$ cat src/rtl/size_exploration_pkg.sv
// Shared definitions for the size-exploration result serializer.
// Contents:
//   state_e      - serializer FSM states, 2-bit encoding
//   LAT_CNT_W    - latency counter width (holds 0..15)
//   bit_cnt_w()  - bit counter width for a given word width
//   parity_even()- parity bit that makes the total count of ones even
package size_exploration_pkg;

    typedef enum logic [1:0] {
        IDLE   = 2'd0,
        WAIT   = 2'd1,
        SHIFT  = 2'd2,
        PARITY = 2'd3
    } state_e;

    localparam int LAT_CNT_W = 4;

    // Width of the bit counter; never below one bit.
    function automatic int bit_cnt_w(input int width);
        if (width > 1) begin
            return $clog2(width);
        end else begin
            return 1;
        end
    endfunction

    // XOR-reduce of the word (zero-extended by the caller); appending this bit
    // makes the total number of ones even.
    function automatic logic parity_even(input logic [31:0] word);
        return ^word;
    endfunction

endpackage

$ cat src/rtl/size_exploration_down_counter.sv
// Loadable down-counter with enable and zero flag.
// Ports:
//   clk        in   clock, rising edge
//   rst_n      in   synchronous active-low reset, clears the count
//   i_ena      in   global enable; low holds the count
//   i_load     in   load i_load_val (has priority over i_dec)
//   i_dec      in   decrement by one, saturating at zero
//   i_load_val in   value to load
//   o_count    out  current count
//   o_zero     out  count equals zero
module size_exploration_down_counter #(
    parameter int W = 4
) (
    input  logic         clk,
    input  logic         rst_n,
    input  logic         i_ena,
    input  logic         i_load,
    input  logic         i_dec,
    input  logic [W-1:0] i_load_val,
    output logic [W-1:0] o_count,
    output logic         o_zero
);

    logic [W-1:0] r_count;

    // Count register: load, decrement or hold.
    always_ff @(posedge clk) begin
        if (!rst_n) begin
            r_count <= {W{1'b0}};
        end else if (i_ena) begin
            if (i_load) begin
                r_count <= i_load_val;
            end else if (i_dec && (r_count != {W{1'b0}})) begin
                r_count <= r_count - {{(W-1){1'b0}}, 1'b1};
            end else begin
                r_count <= r_count;
            end
        end else begin
            r_count <= r_count;
        end
    end

    assign o_count = r_count;
    assign o_zero  = (r_count == {W{1'b0}});

endmodule

$ cat src/rtl/size_exploration_result_serializer.sv
// Captures the result word LATENCY cycles after an accepted start and
// shifts it out MSB-first on one serial line, followed by an even-parity bit.
// Ports:
//   clk       in   clock, rising edge
//   rst_n     in   synchronous active-low reset; aborts any frame in flight
//   ena       in   global enable; low freezes all state and outputs
//   start     in   frame request, sampled in IDLE only
//   result    in   result bus from the module under exploration
//   ser_out   out  serial data (data bits, then parity)
//   ser_valid out  high while ser_out carries a data or parity bit
//   busy      out  high from the cycle after start through the parity bit
//   done      out  one-cycle pulse after the parity bit
module size_exploration_result_serializer
    import size_exploration_pkg::*;
#(
    parameter int WIDTH   = 32,
    parameter int LATENCY = 0
) (
    input  logic             clk,
    input  logic             rst_n,
    input  logic             ena,
    input  logic             start,
    input  logic [WIDTH-1:0] result,
    output logic             ser_out,
    output logic             ser_valid,
    output logic             busy,
    output logic             done
);

    localparam int BCW = bit_cnt_w(WIDTH);
    localparam logic [BCW-1:0]       BIT_LOAD = BCW'(WIDTH - 1);
    localparam logic [LAT_CNT_W-1:0] LAT_LOAD = LAT_CNT_W'(LATENCY);
    localparam logic [LAT_CNT_W-1:0] LAT_ONE  = 4'd1;

    state_e           r_state;
    state_e           w_state_nxt;
    logic [WIDTH-1:0] r_shift;
    logic             r_parity;
    logic             r_ser_out;
    logic             r_ser_valid;
    logic             r_busy;
    logic             r_done;

    logic             w_capture;
    logic             w_shift_adv;
    logic             w_lat_load;
    logic             w_lat_dec;
    logic             w_bit_dec;
    logic             w_ser_out_nxt;
    logic             w_ser_valid_nxt;
    logic             w_busy_nxt;
    logic             w_done_nxt;

    logic [LAT_CNT_W-1:0] w_lat_cnt;
    logic                 w_lat_zero;
    logic [BCW-1:0]       w_bit_cnt;
    logic                 w_bit_zero;

    // Latency counter: loaded on start, capture happens on the edge it reaches zero.
    size_exploration_down_counter #(.W(LAT_CNT_W)) u_lat_cnt (
        .clk        (clk),
        .rst_n      (rst_n),
        .i_ena      (ena),
        .i_load     (w_lat_load),
        .i_dec      (w_lat_dec),
        .i_load_val (LAT_LOAD),
        .o_count    (w_lat_cnt),
        .o_zero     (w_lat_zero)
    );

    // Bit counter: holds the number of data bits still to follow the one on the line.
    size_exploration_down_counter #(.W(BCW)) u_bit_cnt (
        .clk        (clk),
        .rst_n      (rst_n),
        .i_ena      (ena),
        .i_load     (w_capture),
        .i_dec      (w_bit_dec),
        .i_load_val (BIT_LOAD),
        .o_count    (w_bit_cnt),
        .o_zero     (w_bit_zero)
    );

    // Next-state and next-output logic; outputs are computed one edge ahead
    // so every port comes straight from a flop.
    always_comb begin
        w_state_nxt     = r_state;
        w_capture       = 1'b0;
        w_shift_adv     = 1'b0;
        w_lat_load      = 1'b0;
        w_lat_dec       = 1'b0;
        w_bit_dec       = 1'b0;
        w_ser_out_nxt   = 1'b0;
        w_ser_valid_nxt = 1'b0;
        w_busy_nxt      = 1'b0;
        w_done_nxt      = 1'b0;
        case (r_state)
            IDLE: begin
                if (start) begin
                    w_busy_nxt = 1'b1;
                    if (LATENCY == 0) begin
                        w_capture       = 1'b1;
                        w_state_nxt     = SHIFT;
                        w_ser_out_nxt   = result[WIDTH-1];
                        w_ser_valid_nxt = 1'b1;
                    end else begin
                        w_lat_load  = 1'b1;
                        w_state_nxt = WAIT;
                    end
                end else begin
                    w_state_nxt = IDLE;
                end
            end
            WAIT: begin
                w_busy_nxt = 1'b1;
                w_lat_dec  = 1'b1;
                // Count of one means this edge takes it to zero: capture now.
                if (w_lat_cnt == LAT_ONE) begin
                    w_capture       = 1'b1;
                    w_state_nxt     = SHIFT;
                    w_ser_out_nxt   = result[WIDTH-1];
                    w_ser_valid_nxt = 1'b1;
                end else begin
                    w_state_nxt = WAIT;
                end
            end
            SHIFT: begin
                w_busy_nxt      = 1'b1;
                w_ser_valid_nxt = 1'b1;
                if (w_bit_zero) begin
                    w_state_nxt   = PARITY;
                    w_ser_out_nxt = r_parity;
                end else begin
                    w_bit_dec     = 1'b1;
                    w_shift_adv   = 1'b1;
                    w_ser_out_nxt = r_shift[WIDTH-2];
                end
            end
            PARITY: begin
                w_state_nxt = IDLE;
                w_done_nxt  = 1'b1;
            end
            default: begin
                w_state_nxt = IDLE;
            end
        endcase
    end

    // State, shift register, parity and output registers.
    always_ff @(posedge clk) begin
        if (!rst_n) begin
            r_state     <= IDLE;
            r_shift     <= {WIDTH{1'b0}};
            r_parity    <= 1'b0;
            r_ser_out   <= 1'b0;
            r_ser_valid <= 1'b0;
            r_busy      <= 1'b0;
            r_done      <= 1'b0;
        end else if (ena) begin
            r_state     <= w_state_nxt;
            r_ser_out   <= w_ser_out_nxt;
            r_ser_valid <= w_ser_valid_nxt;
            r_busy      <= w_busy_nxt;
            r_done      <= w_done_nxt;
            if (w_capture) begin
                r_shift  <= result;
                r_parity <= parity_even(32'(result));
            end else if (w_shift_adv) begin
                r_shift  <= {r_shift[WIDTH-2:0], 1'b0};
                r_parity <= r_parity;
            end else begin
                r_shift  <= r_shift;
                r_parity <= r_parity;
            end
        end else begin
            r_state     <= r_state;
            r_shift     <= r_shift;
            r_parity    <= r_parity;
            r_ser_out   <= r_ser_out;
            r_ser_valid <= r_ser_valid;
            r_busy      <= r_busy;
            r_done      <= r_done;
        end
    end

    assign ser_out   = r_ser_out;
    assign ser_valid = r_ser_valid;
    assign busy      = r_busy;
    assign done      = r_done;

endmodule

$ cat config.mk
export PLATFORM = ihp-sg13g2
export DESIGN_NAME = size_exploration_result_serializer
export DESIGN_NICKNAME = d
export VERILOG_FILES = /design/src/rtl/size_exploration_pkg.sv /design/src/rtl/size_exploration_down_counter.sv /design/src/rtl/size_exploration_result_serializer.sv
export SDC_FILE = /design/constraint.sdc
export NUM_CORES = 1
export LEC_CHECK = 0
export BUFFER_PORTS_ARGS = -buffer_cell sg13g2_buf_2
export CAP_MARGIN = 20
export CORE_MARGIN = 22
export CORE_UTILIZATION = 59
export CTS_BUF_LIST = sg13g2_buf_8
export DETAILED_ROUTE_END_ITERATION = 7
export GPL_TIMING_DRIVEN = 1
export PLACE_DENSITY = 0.83
export SYNTH_ARGS = -nofsm -noshare
export SYNTH_HDL_FRONTEND = slang
export SYNTH_SLANG_ARGS = --single-unit
$ cat constraint.sdc
create_clock -name clk -period 1.65 [get_ports clk]
set_input_delay 0.0825 -clock clk [delete_from_list [all_inputs] [get_ports clk]]
set_output_delay 0.0825 -clock clk [all_outputs]
set_load 0.02 [all_outputs]
==> results of run 1 <==
-- sequential cells by signal, summed over array words and instances, names as in the netlist --
register and count:
busy 1, done 1, r_parity 1, r_shift 31
r_state 2, ser_out 1, ser_valid 1, u_bit_cnt.o_count 5
u_lat_cnt.o_count 4
-- critical path, delay by kind of cell, from the launching register on --
family,cells,cell delay (ns)
AND/OR/NAND/NOR,3,0.55
flip-flops,1,0.22
buffers and inverters,2,0.37
AO/OA/AOI/OAI,2,0.22
-- final timing paths --
check                                           from     endpoint  slack [ns]  cells after the start
worst max register to register  u_bit_cnt.o_count[0]  r_shift[23]        0.16                      7
worst min-delay path                       result[0]   r_shift[0]        0.11                      3
worst max-delay path            u_bit_cnt.o_count[0]  r_shift[23]        0.16                      7
worst min register to register            r_shift[0]   r_shift[0]        0.31                      2
-- power by group --
group	switching, µW	internal (µW)	total, µW
logic	266	186	452
clock network	281	403	684
registers	42.4	1670	1710
total	589	2260	2850
-- cell families (layout without fill, tap and decap cells) --
group                  count (synthesis)  in the layout  share of synthesized area [%]
AO/OA/AOI/OAI                        145            145                          27.47
XOR/XNOR                              31             31                          9.244
buffers and inverters                 30             87                          6.150
flip-flops                            47             47                          47.30
multiplexers                           2              2                         0.7455
other                                  1             47                         0.1491
AND/OR/NAND/NOR                       47             47                          8.945
-- cells in the mapped netlist --
cell	instances
a21oi_1	74
a21oi_2	2
a221oi_1	1
a22oi_1	3
and2_1	1
buf_1	13
buf_2	6
buf_8	5
dfrbpq_1	47
inv_1	6
mux2_1	2
nand2_1	8
nand2b_1	4
nand2b_2	1
nand3_1	2
nand3b_1	1
nand4_1	2
nor2_1	15
nor2_2	1
nor2b_1	1
nor2b_2	1
nor3_1	5
nor3_2	2
nor4_1	1
nor4_2	1
o21ai_1	65
or3_1	1
tiehi	1
xnor2_1	27
xor2_1	4
-- metrics by stage --
| step | total power, µW | setup WS, ns | hold slack (ns) | util, % | cell area, µm² |
|---|---|---|---|---|---|
| after floorplan | 2049 | 0.4948 | 0.1883 | - | 5202 |
| after global placement | 2150 | 0.3194 | 0.2931 | 70.26 | 5541 |
| after detailed placement | 2168 | 0.2294 | 0.2971 | 70.26 | 5541 |
| after CTS | 2857 | 0.1963 | 0.1092 | 73.02 | 5759 |
| after global routing | 2953 | 0.06881 | 0.1113 | 73.02 | 5759 |
| final | 2848 | 0.1593 | 0.1138 | 73.02 | 5759 |
-- layout make-up --
| cell class | count | area share, % |
|---|---|---|
| Inverter | 6 | 0.5671 |
| Multi-Input combinational cell | 225 | 39.23 |
| Clock inverter | 1 | 0.09452 |
| Sequential cell | 47 | 39.98 |
| Clock buffer | 9 | 3.686 |
| Timing Repair Buffer | 71 | 10.52 |
| Tie cell | 47 | 5.923 |
-- metal layers --
layer	GRT usage, %	routed length [µm]	share of wire (%)	vias to the layer above
Metal5	0	0	0	-
Metal1	-	-	-	1265
Metal4	0	284	3.1	0
Metal2	18.63	4936	53	1024
Metal3	11.16	4034	44	61
==> run metrics, run 1 <==
IO buf count 39; Hold Fails Final Rpt 0; min Tclk post-route 1.491 ns; total number of vias 2350; worst-path fanout max 8; max-fanout violation count 0; Final nets 443; die width 134.8 µm; area grow syn2layout 18.30%; final antenna-violating net count 0; Data required, critical path 1.69 ns; Post-route DRC 0; overflow left after global routing 0; initial cell density of the core 61.72%; Register Area 2302 µm²; Achievable Freq 670.8 MHz; multi-input logic area 2259 µm²; die area 18180 µm²; Rows 23; sequential-to-total area share from yosys stat 47.30%; min-delay worst type in -> reg; RePlAce Congestion 0.5187; commonest non-fill, non-tap cells in the layout 74 x a21oi_1, 65 x o21ai_1, 47 x dfrbpq_1, 47 x tiehi, 41 x buf_2; CTS clk-pin slew, worst paths 0.03 ns; DRT iter0 DRCs 131; Syn. warnings 1; Final period util 90.35%; Crit Path Class reg -> reg; share of cells above drive strength 1 14.53%; H-Tree Depth 3; total CTS buffers 9; commonest non-fill, non-tap cell in the layout a21oi_1; CP max stage delay 0.22 ns; max_cap viols 0; Synth Cell Area 4868 µm²; post-CTS sizing 0; Clock Path Buffers 2; Avg WL per Cell 22.80 µm; Yosys reg bits 47; Final Setup Violations 0; Post-Route WL 9255 µm; antenna violations before repair 0; Post-Synthesis Cells 303; Post-Layout Cell Count 406; TritonCTS clock tree done; global-route wire length before repair 14540 µm; vias per inst 5.788; Inst Count DP 396; synth top area cells dfrbpq_1 47%, a21oi_1 14%, o21ai_1 12%; Slew @ Worst Pin 0.2828 ns; GRT Util Overall 7.213%; WP data arrival 1.53 ns; cells along the critical path nor4_2, nor2b_2, nand2b_2, buf_2, buf_1, o21ai_1, a21oi_1; Clk Tree Root Cell buf_8; relative slew slack 88.72%; worst vdd ir 3397 µV; clock latency at the later pin of the worst-skew pair 0.17 ns; First-pass DRT Iterations 4; n_diodes 0; CP Launch Type flop; Setup Fix Bufs, Post-CTS 0; hpwl dp 7415 µm; filler instances 372; Sink Count 47; I/O pins 40; status complete, no violations; distinct cell type count after synthesis 30; CTS Hold Buffers Added 0; Leak 0.1635 µW; Core Area 7887 µm²; well tap count 0; setup TNS 0 ns; syn avg cell area 16.07 µm²; chip height 134.8 µm; pwr dens 494.6 nW/µm²; Worst Skew 0.001790 ns; area share of the largest cell type after synthesis 47.30%; RSZ-0062 raised after global routing false; largest net degree at the start of global routing 9; Yosys top cell by area dfrbpq_1; CP max-delay cell dfrbpq_1; Slew Viols, Final 0; CP endpoint kind flop; vias in the first global route 2434
Power figures use the tool's default switching activity.
==> run 2, diff against run 1 <==
CORE_MARGIN = not set   (was 22)
CORE_UTILIZATION = 60   (was 59)
PLACE_DENSITY = 0.84   (was 0.83)
SYNTH_HIERARCHICAL = 1   (was not set)
==> run 2 against run 1 <==
  * Synthesized cell count rose by 8.9%
  * Global-route usage increased by 1.0 points
  * Clock power about the same
  * Cell area rose by 6.9%
  * Sequential power is essentially flat
  * Fmax up 0.47%
  * Flip-flop and latch count is the same
  * Register-to-register slack barely moved
  * Via count grew 7.3%
  * First-iteration DRC count increased by 16%
==> run metrics, run 2 <==
CTS Hold Buffers Added 0; worst vdd ir 6447 µV; Top FF cell, synth dfrbpq_1; DRT iter0 DRCs 152; total number of vias 2521; commonest non-fill, non-tap cell in the layout a21oi_1; Sink Count 47; worst hold endpoint u_lat_cnt/o_count[1]; Worst Skew 0.003022 ns; Achievable Freq 674.0 MHz; syn avg cell area 15.70 µm²; synth top area cells dfrbpq_1 44%, a21oi_1 12%, o21ai_1 7.9%; most frequent cells after synthesis 66 x a21oi_1, 47 x dfrbpq_1, 45 x o21ai_1, 38 x nand2_1, 27 x xnor2_1; n_diodes 0; Inst Count DP 441; vias per inst 5.590; IO buf count 39; Hold Path Depth 3; cells along the critical path nor2b_2, nand3_1, a21o_1, inv_4, buf_1, buf_1, nor3_1, a21oi_1, nand2b_1, a21oi_1; worst hold slack 0.08004 ns; Clock Path Buffers 2; Synth Cell Area 5182 µm²; die area 16370 µm²; Yosys top cell by area dfrbpq_1; largest net degree at the start of global routing 9; H-Tree Depth 3; Avg WL per Cell 20.49 µm; CP endpoint kind flop; RePlAce Congestion 0.4614; antenna violations before repair 0; vias in the first global route 2533; WP data arrival 1.54 ns; status complete, no violations; Data required, critical path 1.70 ns; TritonCTS clock tree done; Biggest register r_shift; worst-path fanout max 8; Core Area 8404 µm²; R2R depth 10; pwr dens 465.6 nW/µm²; most common cell in the netlist a21oi_1; Final Setup Violations 0; I/O pins 40; hpwl dp 7351 µm; Clk Tree Root Cell buf_8; Metal3 WL 3808 µm; WL Metal2 5213 µm; Post-Synthesis Cells 330; Post-Route WL 9240 µm; Post-Layout Cell Count 451; Reg-to-Reg Start u_lat_cnt/o_count[0]; Yosys reg bits 47; chip height 127.9 µm; overflow left after global routing 0; First-pass DRT Iterations 4; Hold Fails Final Rpt 0; worst hold start rst_n; Slew Viols, Final 0; setup TNS 0 ns; number of flip-flops in the largest register 31; final antenna-violating net count 0; Final period util 89.92%; filler instances 400; setup slack, reg-to-reg 0.17 ns; distinct cell type count after synthesis 31; global-route wire length before repair 14900 µm; commonest non-fill, non-tap cells in the layout 66 x a21oi_1, 52 x tiehi, 47 x dfrbpq_1; min-delay worst type in -> reg; area grow syn2layout 18.80%; max_cap viols 0; share of cells above drive strength 1 17.29%; Crit Path Class reg -> reg; max-fanout violation count 0; Syn. warnings 5; clock latency at the later pin of the worst-skew pair 0.18 ns; area share of the largest cell type after synthesis 44.43%; relative slew slack 90.68%; CP max-delay cell dfrbpq_1; Metal4 wire length 218 µm; Critical R2R Capture u_bit_cnt/o_count[1]; sequential-to-total area share from yosys stat 44.43%; Final nets 488; CP max stage delay 0.26 ns; Leak 0.1711 µW; die width 127.9 µm; CP Launch Type flop; Post-route DRC 0; Slew @ Worst Pin 0.2336 ns; Rows 24; total CTS buffers 9; GRT Util Overall 8.245%; RSZ-0062 raised after global routing false; min Tclk post-route 1.484 ns; initial cell density of the core 61.66%; CTS clk-pin slew, worst paths 0.03 ns; Final Power 2866 µW; well tap count 0
-- run 2: cell count changes in the layout (fill, tap and decap cells not counted), sizes merged, moves of 4 or more --
cell	change
tielo	+12
nand2	+30
inv	+5
nor2b	+4
a21oi	+10
o21ai	-20
tiehi	+5
nor3	-4
-- run 2: cells by family after synthesis --
logic type,synth area share [%]
AO/OA/AOI/OAI,26.26
XOR/XNOR,8.964
buffers and inverters,6.513
flip-flops,44.43
multiplexers,0.7353
other,0.5602
AND/OR/NAND/NOR,12.54
-- run 2: per-layer routing --
layer / vias up / share of wire [%] / track usage (%)
Metal1: 1343 / - / -
Metal4: 0 / 2.4 / 0
Metal2: 1126 / 56 / 22.37
Metal5: - / 0 / 0
Metal3: 52 / 41 / 11.87
-- run 2: worst max-delay path, delay by kind of cell, from the launching register on --
kind / cells / cell delay [ns]
AO/OA/AOI/OAI: 3 / 0.35
buffers and inverters: 3 / 0.36
AND/OR/NAND/NOR: 4 / 0.40
flip-flops: 1 / 0.26
-- run 2: stage by stage --
stage	cell area, µm²	utilization [%]	worst slack, ns
after floorplan	5617	-	0.2201
after global placement	5937	70.64	0.2528
after detailed placement	5937	70.64	0.1782
after CTS	6154	73.23	0.1633
after global routing	6156	73.25	0.01846
final	6156	73.25	0.1663
-- run 2: power breakdown --
group / internal [µW] / total, µW / switching [µW]
logic: 196 / 471 / 275
registers: 1670 / 1710 / 45.1
clock network: 402 / 681 / 279
total: 2270 / 2870 / 599
-- run 2: final cells by class --
cell class / instances / area, µm² / area share, %
tie: 64 / 464.5 / 7.545
sequential: 47 / 2302 / 37.40
inverter: 11 / 65.32 / 1.061
multi-input combinational: 248 / 2513 / 40.82
clock inverter: 1 / 5.443 / 0.08842
timing repair buffer: 71 / 593.3 / 9.637
clock buffer: 9 / 212.3 / 3.448
-- run 2: repair_timing --
item,CTS,global route
setup buffers,0,0
resized for setup,0,1
endpoints found under the setup margin,0,2
-- run 2: how the worst max path moves through the flow --
stage	startpoint	to	slack, ns	cells after the start
3_3_place_gp	u_bit_cnt/o_count[0]	r_shift[9]	0.25	8
3_5_place_dp	u_bit_cnt/o_count[0]	r_shift[10]	0.18	8
2_1_floorplan	u_lat_cnt/o_count[0]	u_bit_cnt/o_count[3]	0.22	10
4_1_cts	u_bit_cnt/o_count[0]	r_shift[10]	0.16	8
6_report	u_lat_cnt/o_count[0]	u_bit_cnt/o_count[1]	0.17	10
5_1_grt	u_bit_cnt/o_count[0]	r_shift[19]	0.02	8
